$ cat config.mk
export PLATFORM = asap7
export DESIGN_NAME = mem_stage_lsu
export DESIGN_NICKNAME = d
export VERILOG_FILES = /design/src/rtl/mem_stage_lsu_pkg.sv /design/src/rtl/mem_stage_lsu_watchdog.sv /design/src/rtl/mem_stage_lsu.sv
export SDC_FILE = /design/constraint.sdc
export NUM_CORES = 1
export LEC_CHECK = 0
export BUFFER_PORTS_ARGS = -buffer_cell BUFx3_ASAP7_75t_R
export CAP_MARGIN = 20
export CORE_ASPECT_RATIO = 1.4
export CORE_MARGIN = 0.75
export CORE_UTILIZATION = 37
export CORNER = TC
export CTS_BUF_LIST = BUFx2_ASAP7_75t_R
export DETAILED_ROUTE_END_ITERATION = 12
export HOLD_SLACK_MARGIN = 2.0
export PLACE_DENSITY = 0.86
export SYNTH_ARGS = -nofsm -noshare
export SYNTH_HDL_FRONTEND = slang
export SYNTH_SLANG_ARGS = --single-unit
$ cat constraint.sdc
# times in ps, capacitances in fF
create_clock -name ACLK -period 340 [get_ports ACLK]
set_input_delay 34 -clock ACLK [delete_from_list [all_inputs] [get_ports ACLK]]
set_output_delay 34 -clock ACLK [all_outputs]
set_load 1 [all_outputs]
$ cat src/rtl/mem_stage_lsu_pkg.sv
// Shared pipeline types for the MEM stage: data/enable types, writeback select, LSU FSM states.
package mem_stage_lsu_pkg;

  typedef logic [31:0] data_t;
  typedef logic        enable_t;

  localparam enable_t ENABLE  = 1'b1;
  localparam enable_t DISABLE = 1'b0;

  typedef enum logic [1:0] {
    WB_DATA_SEL_ALU = 2'd0,
    WB_DATA_SEL_MEM = 2'd1,
    WB_DATA_SEL_PC  = 2'd2,
    WB_DATA_SEL_IMM = 2'd3
  } wb_data_sel_t;

  // Deterministic idle value driven when no load data is being returned
  localparam data_t DATA_UNKNOWN = '0;

  typedef enum logic [1:0] {
    IDLE,
    WAIT_GNT,
    WAIT_RVALID
  } lsu_state_t;

  function automatic data_t word_align(input data_t addr);
    return {addr[31:2], 2'b00};
  endfunction

endpackage

$ cat src/rtl/mem_stage_lsu_watchdog.sv
// Wait-state watchdog: counts cycles spent waiting, pulses timeout on the TIMEOUT_CYCLES-th one.
module lsu_watchdog #(
  parameter int unsigned TIMEOUT_CYCLES = 255,
  parameter int unsigned CNT_W          = 16
) (
  input  logic ACLK,
  input  logic ARESETn,
  input  logic clr,
  input  logic en,
  output logic timeout
);

  logic [CNT_W-1:0] cnt_q;

  always_ff @(posedge ACLK or negedge ARESETn) begin
    if (!ARESETn)  cnt_q <= '0;
    else if (clr)  cnt_q <= '0;
    else if (en)   cnt_q <= cnt_q + CNT_W'(1);
  end

  // cnt_q holds the number of earlier wait cycles, so this fires on wait cycle number TIMEOUT_CYCLES
  assign timeout = en && (cnt_q == CNT_W'(TIMEOUT_CYCLES - 1));

endmodule

$ cat src/rtl/mem_stage_lsu.sv
// MEM-stage load/store unit with req/gnt/rvalid data port, stall generation and a watchdog.
// Optional misaligned-access trap: define MEM_MISALIGN_TRAP_EN.
module mem_stage_lsu
  import mem_stage_lsu_pkg::*;
#(
  parameter int unsigned TIMEOUT_CYCLES = 255,
  parameter int unsigned CNT_W          = 16
) (
  input  logic         ACLK,
  input  logic         ARESETn,
  input  data_t        alu_result_i,
  input  enable_t      mem_write_c_i,
  input  data_t        mem_write_data_i,
  input  wb_data_sel_t wb_data_sel_c_i,
  input  enable_t      reg_write_c_i,
  output logic         dmem_req_o,
  output logic         dmem_we_o,
  output data_t        dmem_addr_o,
  output data_t        dmem_wdata_o,
  input  logic         dmem_gnt_i,
  input  logic         dmem_rvalid_i,
  input  data_t        dmem_rdata_i,
  output data_t        mem_read_data_o,
  output enable_t      reg_write_c_o,
  output enable_t      stall_c_o,
  output logic         bus_err_o
`ifdef MEM_MISALIGN_TRAP_EN
 ,output logic         misalign_o
`endif
);

  lsu_state_t state_q, state_d;
  logic  is_store, is_load, access, misaligned, access_ok;
  logic  req_c, stall_c, abort, wd_clr, wd_en, wd_timeout;
  data_t rd_c;

  assign is_store = mem_write_c_i;
  assign is_load  = !mem_write_c_i && (wb_data_sel_c_i == WB_DATA_SEL_MEM);
  assign access   = is_store || is_load;

`ifdef MEM_MISALIGN_TRAP_EN
  assign misaligned = (state_q == IDLE) && access && (alu_result_i[1:0] != 2'b00);
  assign misalign_o = misaligned && ARESETn;
`else
  assign misaligned = 1'b0;
`endif

  assign access_ok = access && !misaligned;

  always_comb begin
    state_d = state_q;
    req_c   = 1'b0;
    stall_c = 1'b0;
    rd_c    = DATA_UNKNOWN;
    abort   = 1'b0;
    case (state_q)
      IDLE: begin
        if (access_ok) begin
          req_c = 1'b1;
          if (is_store) begin
            if (!dmem_gnt_i) begin
              stall_c = 1'b1;
              state_d = WAIT_GNT;
            end
          end else begin
            stall_c = 1'b1;
            state_d = dmem_gnt_i ? WAIT_RVALID : WAIT_GNT;
          end
        end
      end
      WAIT_GNT: begin
        req_c = 1'b1;
        if (dmem_gnt_i) begin
          if (is_store) begin
            state_d = IDLE;
          end else begin
            stall_c = 1'b1;
            state_d = WAIT_RVALID;
          end
        end else if (wd_timeout) begin
          abort   = 1'b1;
          state_d = IDLE;
        end else begin
          stall_c = 1'b1;
        end
      end
      WAIT_RVALID: begin
        if (dmem_rvalid_i) begin
          rd_c    = dmem_rdata_i;
          state_d = IDLE;
        end else if (wd_timeout) begin
          abort   = 1'b1;
          state_d = IDLE;
        end else begin
          stall_c = 1'b1;
        end
      end
      default: state_d = IDLE;
    endcase
  end

  always_ff @(posedge ACLK or negedge ARESETn) begin
    if (!ARESETn) state_q <= IDLE;
    else          state_q <= state_d;
  end

  always_ff @(posedge ACLK or negedge ARESETn) begin
    if (!ARESETn)   bus_err_o <= 1'b0;
    else if (abort) bus_err_o <= 1'b1;
  end

  // Each wait state gets a fresh budget, including the WAIT_GNT -> WAIT_RVALID hop
  assign wd_en  = (state_q != IDLE);
  assign wd_clr = (state_d != IDLE) && (state_d != state_q);

  lsu_watchdog #(
    .TIMEOUT_CYCLES(TIMEOUT_CYCLES),
    .CNT_W         (CNT_W)
  ) u_watchdog (
    .ACLK   (ACLK),
    .ARESETn(ARESETn),
    .clr    (wd_clr),
    .en     (wd_en),
    .timeout(wd_timeout)
  );

  assign dmem_req_o      = req_c && ARESETn;
  assign dmem_we_o       = req_c && is_store && ARESETn;
  assign dmem_addr_o     = word_align(alu_result_i);
  assign dmem_wdata_o    = mem_write_data_i;
  assign mem_read_data_o = rd_c;
  assign stall_c_o       = stall_c && ARESETn;
  assign reg_write_c_o   = reg_write_c_i && !abort && !misaligned && ARESETn;

endmodule
==> results of run 1 <==
-- area by class of cell --
| type | count | area [um^2] | area share, % |
|---|---|---|---|
| tie cells | 21 | 0.9185 | 3.254 |
| inverters | 8 | 0.3499 | 1.240 |
| flip-flops and latches | 19 | 7.203 | 25.52 |
| multi-input cells | 104 | 10.26 | 36.36 |
| clock buffers | 4 | 0.2916 | 1.033 |
| well taps | 68 | 1.983 | 7.025 |
| repair buffers | 83 | 7.217 | 25.57 |
-- logic make-up (layout without fill, tap and decap cells) --
logic type | Yosys count | count (layout) | synth area share [%]
buf+inv | 79 | 95 | 24.66
xor+xnor | 3 | 3 | 2.065
flops | 19 | 19 | 30.91
other cells | 2 | 21 | 0.3755
compound gates | 22 | 22 | 10.83
simple gates | 79 | 79 | 31.16
-- registers in the layout (all words and copies together) (netlist names) --
name	flops
bus_err_o	1
state_q	2
u_watchdog.cnt_q	16
-- power by group --
group / switching (mW) / internal [mW]
clock: 0.0201 / 0.0120
combinational: 0.0223 / 0.0330
sequential: 0.00624 / 0.0489
total: 0.0486 / 0.0939
-- placed cells by master (no fill, tap or decap) --
master / count
DFFASRHQNx1: 19
AOI21x1: 1
NOR3x1: 1
OR4x1: 3
AND4x1: 2
XOR2x2: 2
OR3x1: 7
OA211x2: 7
AO22x1: 2
XNOR2x2: 1
AND3x1: 12
AND2x2: 36
AO21x1: 3
AOI22x1: 1
INVx1: 8
OR5x1: 2
BUFx2: 7
OR4x2: 2
OAI21x1: 7
OA21x2: 1
TIEHIx1: 19
NAND3x1: 1
TIELOx1: 2
NAND2x1: 9
OR2x2: 3
AND3x2: 1
BUFx3: 80
-- routing by layer --
layer | GRT usage, % | part of all wire (%) | up-vias
M1 | - | - | 653
M2 | 12.62 | 31 | 874
M3 | 11.56 | 38 | 133
M4 | 4.478 | 19 | 108
M5 | 4.405 | 9.7 | 32
M6 | 1.433 | 1.4 | 0
M7 | 0 | 0 | -
-- path summary, 6_finish.rpt --
kind,start,end,slack (ps),cells after the start
max,u_watchdog.cnt_q[4],reg_write_c_o,24,5
min,ARESETn,u_watchdog.cnt_q[12],11,3
max reg2reg,state_q[0],u_watchdog.cnt_q[15],57,4
min reg2reg,bus_err_o,bus_err_o,54,1
max in group asynchronous,ARESETn,u_watchdog.cnt_q[7],272,4
min in group ACLK,dmem_gnt_i,state_q[1],28,3
-- worst max-delay path: cells and delay by family, from the launching register on --
kind                   cells  cell delay [ps]
AO/OA/AOI/OAI              1               35
AND/OR/NAND/NOR            3              100
buffers and inverters      1               19
flip-flops                 1               81
-- per-stage QoR --
stage               total power [mW]  util, %
finish                        0.1425    45.92
floorplan                     0.1065        -
global placement              0.1093    44.81
detailed placement            0.1099    44.81
global route                  0.1476    45.92
CTS                           0.1412    45.64
-- Yosys cell counts --
master	count
XNOR2x2	1
OR2x2	3
AND3x1	12
OR4x2	2
TIELOx1	1
OAI21x1	7
NAND3x1	1
BUFx6f	3
NAND2x1	9
OA211x2	7
AOI22x1	1
OR3x1	7
XOR2x2	2
OA21x2	1
DFFASRHQNx1	19
OR5x1	2
AO21x1	3
NOR3x1	1
AO22x1	2
AND2x2	36
AND3x2	1
OR4x1	3
TIEHIx1	1
INVx1	8
AND4x1	2
AOI21x1	1
BUFx2	68
-- what timing repair did --
action                                  in CTS  in global routing
hold endpoints to repair                    19                  0
resized for setup                            0                  0
setup buffers                                0                  2
hold buffers                                 3                  0
endpoints found under the setup margin       0                  1
==> flow_metrics.env, run 1 <==
export IMPL_totalWireLength_um=515
export IMPL_tns_ps=0
export IMPL_viasPerCell=5.863
export IMPL_postRouteAntennaNets=0
export IMPL_cp_required_ps=306
export IMPL_ir_drop_mv=1.669
export IMPL_start_kind="register"
export IMPL_grt_start_max_net_pins=33
export IMPL_p_leak_nw=26.42
export IMPL_worst_clock_skew_ps=4.636
export IMPL_cts_sinks=19
export IMPL_grt_first_pass_wirelength_um=782
export IMPL_clk_latency_ps=46
export IMPL_synth_top_cell_area_share_pct=30.91
export IMPL_hpwl_um=420.4
export IMPL_initial_core_util_pct=37.90
export IMPL_core_region_area_um2=61.47
export IMPL_syn_mean_instance_area_um2=0.1142
export IMPL_critical_path_max_stage_delay_ps=81
export IMPL_clock_path_buffers=2
export IMPL_worstMarginPinSlew_ps=75.73
export IMPL_hp_class="in -> async"
export IMPL_synth_cell_type_count=27
export IMPL_hold_violations=0
export IMPL_synthCells=204
export IMPL_area_delta_synth_final_pct=21.15
export IMPL_num_vias=1800
export IMPL_ios=205
export IMPL_fmaxAchievable_ghz=3.164
export IMPL_ys_warn_count=1
export IMPL_path_cells="OR4x1, NOR3x1, NAND2x1, OA211x2, BUFx3"
export IMPL_m3_length_um=194
export IMPL_ys_ff_latch=19
export IMPL_max_slew_margin_pct=76.34
export IMPL_cts_tree="built"
export IMPL_crit_type="reg -> out"
export IMPL_dp_cells=298
export IMPL_outcome="complete, no violations"
export IMPL_fin_nets=344
export IMPL_place_gp_congestion=0.5389
export IMPL_drive_above_1_share_pct=58.58
export IMPL_hold_ws_ps=10.89
export IMPL_first_pass_iters=3
export IMPL_die_w_um=8.206
export IMPL_stdcell_area_um2=28.23
export IMPL_rows=34
export IMPL_end_kind="output pin"
export IMPL_overflow=0
export IMPL_htreeDepth=1
export IMPL_cap_viol_max_count=0
export IMPL_dieArea_um2=89.35
export IMPL_fin_cells=307
export IMPL_cts_buffers=3
export IMPL_seq_area_frac_synth_pct=30.91
export IMPL_grt_setup_unrepaired="false"
export IMPL_grt_pass1_vias=1665
export IMPL_setup_violations=0
export IMPL_fin_ws_ps=23.92
export IMPL_portBuffers=76
export IMPL_fin_crit_sh_pct=92.96
export IMPL_cp_slowest_cell="DFFASRHQNx1"
export IMPL_p_per_area_nw_per_um2=5050
export IMPL_num_fill_cells=320
export IMPL_syn_area_um2=23.30
export IMPL_clk_pin_slew_ps=34
export IMPL_pre_cts_ws_ps=59.00
export IMPL_route_detailed_wl_per_inst_um=1.678
export IMPL_drt_iter0_markers=70
export IMPL_root_buffer="BUFx2"
export IMPL_drcViolationCount=0
export IMPL_placed_area_um2=27.54
export IMPL_synth_area_leader_cell="DFFASRHQNx1"
export IMPL_grt_use_total_pct=6.767
export IMPL_cp_max_fo=5
export IMPL_dr_wl_m4_um=100
export IMPL_dieHeight_um=10.89
export IMPL_report_final_slew_viol_count=0
export IMPL_synth_area_top_cells="DFFASRHQNx1, BUFx2, AND2x2"
export IMPL_min_period_ps=316.1
export IMPL_antenna_cells=0
export IMPL_m2_length_um=162
export IMPL_cp_arrival_ps=282
Power figures use the tool's default switching activity.
==> inputs of run 2 (changes only) <==
--- a/config.mk
+++ b/config.mk
@@ -5,7 +5,7 @@
 export SDC_FILE = /design/constraint.sdc
 export NUM_CORES = 1
 export LEC_CHECK = 0
-export BUFFER_PORTS_ARGS = -buffer_cell BUFx3_ASAP7_75t_R
+export BUFFER_PORTS_ARGS = -buffer_cell BUFx2_ASAP7_75t_R
 export CAP_MARGIN = 20
 export CORE_ASPECT_RATIO = 1.4
 export CORE_MARGIN = 0.75
==> run 2 against run 1 <==
Routed wire length is the same. Critical path type unchanged. Via count down 0.61%. Global-route usage down 0.17 points.
==> flow_metrics.env, run 2 (synthesized netlist as in run 1, its figures left out) <==
export IMPL_outcome="complete, no violations"
export IMPL_clk_pin_slew_ps=34
export IMPL_grt_setup_unrepaired="false"
export IMPL_drive_above_1_share_pct=58.75
export IMPL_first_pass_iters=3
export IMPL_initial_core_util_pct=37.90
export IMPL_fin_crit_sh_pct=93.50
export IMPL_die_w_um=8.206
export IMPL_fin_cells=308
export IMPL_cp_max_fo=5
export IMPL_start_kind="register"
export IMPL_critical_path_max_stage_delay_ps=81
export IMPL_rows=34
export IMPL_cp_slowest_cell="DFFASRHQNx1"
export IMPL_layout_commonest_cell="BUFx2"
export IMPL_postRouteAntennaNets=0
export IMPL_core_region_area_um2=61.47
export IMPL_cp_arrival_ps=284
export IMPL_stdcell_area_um2=27.28
export IMPL_placed_area_um2=26.43
export IMPL_max_slew_margin_pct=69.95
export IMPL_crit_type="reg -> out"
export IMPL_tns_ps=0
export IMPL_crit_cells=5
export IMPL_layout_common_cells="BUFx2, AND2x2, DFFASRHQNx1, TIEHIx1, AND3x1"
export IMPL_r2r_end="u_watchdog.cnt_q[15]"
export IMPL_area_delta_synth_final_pct=17.08
export IMPL_dr_wl_m4_um=99
export IMPL_totalWireLength_um=515
export IMPL_hold_ws_ps=7.865
export IMPL_hpwl_um=421
export IMPL_top_register="u_watchdog.cnt_q"
export IMPL_dieHeight_um=10.89
export IMPL_route_detailed_wl_per_inst_um=1.672
export IMPL_worst_clock_skew_ps=4.692
export IMPL_viasPerCell=5.808
export IMPL_min_period_ps=317.9
export IMPL_grt_start_max_net_pins=33
export IMPL_hold_violations=0
export IMPL_dp_cells=298
export IMPL_grt_use_total_pct=6.596
export IMPL_hp_class="in -> async"
export IMPL_htreeDepth=1
export IMPL_worstMarginPinSlew_ps=96.17
export IMPL_largestRegisters="u_watchdog.cnt_q x16, state_q x2, bus_err_o x1"
export IMPL_crit_family="simple AND/OR/NAND/NOR gates"
export IMPL_overflow=0
export IMPL_drt_iter0_markers=77
export IMPL_cts_buffers=3
export IMPL_clock_path_buffers=2
export IMPL_drcViolationCount=0
export IMPL_dieArea_um2=89.35
export IMPL_report_final_slew_viol_count=0
export IMPL_r2r_start="state_q[0]"
export IMPL_ir_drop_mv=1.118
export IMPL_clk_latency_ps=47
export IMPL_p_leak_nw=23.17
export IMPL_cts_sinks=19
export IMPL_cp_required_ps=306
export IMPL_ctsResizeCount=0
export IMPL_fin_nets=345
export IMPL_end_kind="output pin"
export IMPL_setup_violations=0
export IMPL_p_per_area_nw_per_um2=5080
export IMPL_rrSetupSlack_ps=57
export IMPL_num_vias=1789
export IMPL_m2_length_um=161
export IMPL_cts_tree="built"
export IMPL_cap_viol_max_count=0
export IMPL_critPathBufInv=1
export IMPL_grt_first_pass_wirelength_um=762
export IMPL_antenna_cells=0
export IMPL_num_fill_cells=303
export IMPL_reg2reg_depth=4
export IMPL_place_gp_congestion=0.5260
export IMPL_m3_length_um=198
export IMPL_largest_reg_flops=16
export IMPL_portBuffers=76
export IMPL_path_cells="OR4x1, NOR3x1, NAND2x1, OA211x2, BUFx2"
export IMPL_ios=205
export IMPL_grt_pass1_vias=1648
export IMPL_root_buffer="BUFx2"
export IMPL_fmaxAchievable_ghz=3.146
export IMPL_finalPower_uw=138.6
[run 2: metal layers]
metal,up-vias,track usage (%),share of wire [%]
M2,856,12.69,31
M4,98,4.104,19
M3,150,10.97,38
M1,655,-,-
M7,-,0,0
M5,30,4.499,9.7
M6,0,1.433,1.2
[run 2: how the worst max path moves through the flow]
stage                                    from              endpoint  slack [ps]
after floorplan                    state_q[0]  u_watchdog.cnt_q[11]          83
after global placement             state_q[0]  u_watchdog.cnt_q[15]          62
after detailed placement           state_q[0]  u_watchdog.cnt_q[15]          58
after CTS                          state_q[0]             stall_c_o           8
after global routing      u_watchdog.cnt_q[4]         reg_write_c_o          10
final                     u_watchdog.cnt_q[4]         reg_write_c_o          22
[run 2: what timing repair did]
action | CTS | global route
endpoints found under the setup margin | 0 | 1
setup buffers | 0 | 5
endpoints found under the hold margin | 19 | 0
hold buffers | 1 | 0
[run 2: stage by stage]
| stage | setup slack [ps] | utilization, % |
|---|---|---|
| 6_report | 22.10 | 44.38 |
| 5_1_grt | 9.966 | 44.38 |
| 4_1_cts | 8.479 | 43.57 |
| 3_5_place_dp | 57.81 | 43.00 |
| 3_3_place_gp | 62.49 | 43.00 |
| 2_1_floorplan | 83.03 | - |
[run 2: worst reg2reg max path, stage by stage (launching register included)]
cell	delay, ps
DFFASRHQNx1	85
AO21x1	55
OR4x1	76
OAI21x1	25
AND3x2	30
[run 2: power breakdown]
group          internal [mW]  leakage [nW]  total, mW  switching (mW)
sequential            0.0489          2.82     0.0549         0.00603
clock                0.00992         0.256     0.0306          0.0207
combinational         0.0305          20.1     0.0531          0.0225
[run 2: cell type report]
| type | count | area, um^2 | share of cell area, % |
|---|---|---|---|
| Tie cell | 21 | 0.9185 | 3.367 |
| Sequential cell | 19 | 7.203 | 26.40 |
| Multi-Input combinational cell | 104 | 10.26 | 37.63 |
| Clock buffer | 3 | 0.2187 | 0.8017 |
| Clock inverter | 1 | 0.05832 | 0.2138 |
| Timing Repair Buffer | 84 | 6.284 | 23.04 |
| Inverter | 8 | 0.3499 | 1.283 |
| Tap cell | 68 | 1.983 | 7.269 |
==> inputs of run 3 (changes only) <==
--- a/config.mk
+++ b/config.mk
@@ -7,9 +7,11 @@
 export LEC_CHECK = 0
 export BUFFER_PORTS_ARGS = -buffer_cell BUFx2_ASAP7_75t_R
 export CAP_MARGIN = 20
+export CELL_PAD_IN_SITES_DETAIL_PLACEMENT = 0
+export CELL_PAD_IN_SITES_GLOBAL_PLACEMENT = 1
 export CORE_ASPECT_RATIO = 1.4
 export CORE_MARGIN = 0.75
-export CORE_UTILIZATION = 37
+export CORE_UTILIZATION = 24
 export CORNER = TC
 export CTS_BUF_LIST = BUFx2_ASAP7_75t_R
 export DETAILED_ROUTE_END_ITERATION = 12
==> run 3 against run 2 <==
Setup slack got worse by 2.7 ps. Design area grew 0.21%. Maximum frequency shrank 0.85%. Count of clock-buffer cells in the layout unchanged. Combinational power shrank 6.4%. Non-clock buffer count is 4 lower. Worst hold slack better by 0.37 ps. Sequential cell count is the same.
==> flow_metrics.env, run 3 (synthesized netlist as in run 1, its figures left out) <==
export IMPL_outcome="complete, no violations"
export IMPL_dr_wl_m4_um=75
export IMPL_postRouteAntennaNets=0
export IMPL_grt_use_total_pct=4.450
export IMPL_clk_pin_slew_ps=34
export IMPL_rrSetupSlack_ps=57
export IMPL_root_buffer="BUFx2"
export IMPL_start_kind="register"
export IMPL_largest_reg_flops=16
export IMPL_htreeDepth=1
export IMPL_stdcell_area_um2=27.34
export IMPL_p_comb_share_pct=36.5
export IMPL_area_delta_synth_final_pct=17.33
export IMPL_fmaxAchievable_ghz=3.119
export IMPL_max_slew_margin_pct=69.88
export IMPL_dieHeight_um=13.16
export IMPL_critPathLaunch="u_watchdog.cnt_q[1]"
export IMPL_viasPerCell=5.353
export IMPL_r2r_start="state_q[0]"
export IMPL_ios=205
export IMPL_grt_setup_unrepaired="false"
export IMPL_worstMarginPinSlew_ps=96.38
export IMPL_worst_clock_skew_ps=4.288
export IMPL_utilization_pct=28.99
export IMPL_report_final_slew_viol_count=0
export IMPL_hp_class="in -> async"
export IMPL_m3_length_um=219
export IMPL_drcViolationCount=0
export IMPL_tns_ps=0
export IMPL_cp_required_ps=306
export IMPL_layout_common_cells="BUFx2, AND2x2, DFFASRHQNx1, TIEHIx1, AND3x1"
export IMPL_m2_length_um=144
export IMPL_drt_iter0_markers=39
export IMPL_rows=42
export IMPL_grt_first_pass_wirelength_um=768
export IMPL_cts_tree="built"
export IMPL_layout_commonest_cell="BUFx2"
export IMPL_setup_violations=0
export IMPL_placed_area_um2=26.99
export IMPL_clk_latency_ps=47
export IMPL_cap_viol_max_count=0
export IMPL_hold_violations=0
export IMPL_clock_path_buffers=2
export IMPL_num_vias=1713
export IMPL_sw_frac_of_total_pct=36.20
export IMPL_largestRegisters="u_watchdog.cnt_q x16, state_q x2, bus_err_o x1"
export IMPL_cts_sinks=19
export IMPL_hpwl_um=405.7
export IMPL_end_kind="output pin"
export IMPL_ir_drop_mv=1.197
export IMPL_ctsResizeCount=0
export IMPL_fin_crit_sh_pct=94.30
export IMPL_core_region_area_um2=94.30
export IMPL_top_register="u_watchdog.cnt_q"
export IMPL_overflow=0
export IMPL_route_detailed_wl_per_inst_um=1.494
export IMPL_grt_start_max_net_pins=33
export IMPL_reg2reg_depth=4
export IMPL_cp_arrival_ps=287
export IMPL_internal_power_uw=86.91
export IMPL_min_period_ps=320.6
export IMPL_pwr_share_seq_pct=40.8
export IMPL_place_gp_congestion=0.5373
export IMPL_cp_max_fo=8
export IMPL_portBuffers=76
export IMPL_p_leak_nw=22.54
export IMPL_clock_power_share_pct=22.7
export IMPL_r2r_end="u_watchdog.cnt_q[15]"
export IMPL_dieArea_um2=129.3
export IMPL_fin_nets=341
export IMPL_cts_buffers=3
export IMPL_p_sw_uw=49.33
export IMPL_antenna_cells=0
export IMPL_die_w_um=9.827
export IMPL_crit_type="reg -> out"
export IMPL_totalWireLength_um=478
export IMPL_initial_core_util_pct=24.71
export IMPL_drive_above_1_share_pct=58.05
export IMPL_critPathCapture="reg_write_c_o"
export IMPL_first_pass_iters=2
export IMPL_grt_pass1_vias=1618
export IMPL_p_per_area_nw_per_um2=4985
-- run 3: cell types whose count changed in the layout (fill, tap and decap cells not counted), sizes merged --
| cell | before | now |
|---|---|---|
| BUF | 87 | 83 |
-- run 3: stage by stage --
step	worst slack, ps	total power, mW	std cells	hold slack (ps)
3_5_place_dp	59.62	0.1067	315	51.62
6_report	19.38	0.1363	320	8.234
2_1_floorplan	83.03	0.1065	223	12.84
5_1_grt	8.943	0.1413	320	8.878
4_1_cts	19.17	0.1370	320	9.589
3_3_place_gp	62.37	0.1059	315	51.09
-- run 3: worst min path at each step --
stage | startpoint | endpoint | depth (start not counted)
finish | ARESETn | u_watchdog.cnt_q[5] | 2
global route | ARESETn | u_watchdog.cnt_q[5] | 2
CTS | ARESETn | u_watchdog.cnt_q[4] | 2
detailed placement | ARESETn | u_watchdog.cnt_q[4] | 1
global placement | ARESETn | u_watchdog.cnt_q[4] | 1
floorplan | ARESETn | bus_err_o | 0
-- run 3: routing by layer --
metal	GRT usage [%]	share of wire (%)	up-vias
M2	7.962	30	820
M6	0.4500	0.42	0
M1	-	-	647
M5	2.247	7.5	20
M3	8.921	46	119
M4	2.439	16	107
M7	0	0	-
-- run 3: critical path, cell delays in order, from the launching register on --
cell and delay, ps:
DFFASRHQNx1 80, OR3x1 57, NOR3x1 24, NAND2x1 21, OA211x2 35, BUFx2 21
-- run 3: power groups by stage --
stage / clock, mW / combinational (mW) / sequential, mW
after detailed placement: 0 / 0.0495 / 0.0572
final: 0.0309 / 0.0497 / 0.0556
after global routing: 0.0330 / 0.0523 / 0.0561
after global placement: 0 / 0.0491 / 0.0568
after CTS: 0.0313 / 0.0501 / 0.0556
after floorplan: 0 / 0.0505 / 0.0560
-- run 3: cell type report --
type | count | area [um^2]
clock buffer | 3 | 0.2187
tie | 21 | 0.9185
tap | 84 | 2.449
clock inverter | 1 | 0.05832
timing repair buffer | 80 | 5.876
multi-input combinational | 104 | 10.26
inverter | 8 | 0.3499
fill | 458 | 66.97
sequential | 19 | 7.203
-- run 3: what timing repair did --
action,4_1_cts,5_1_grt
hold endpoints to repair,19,0
setup buffers,0,0
hold buffers,1,0
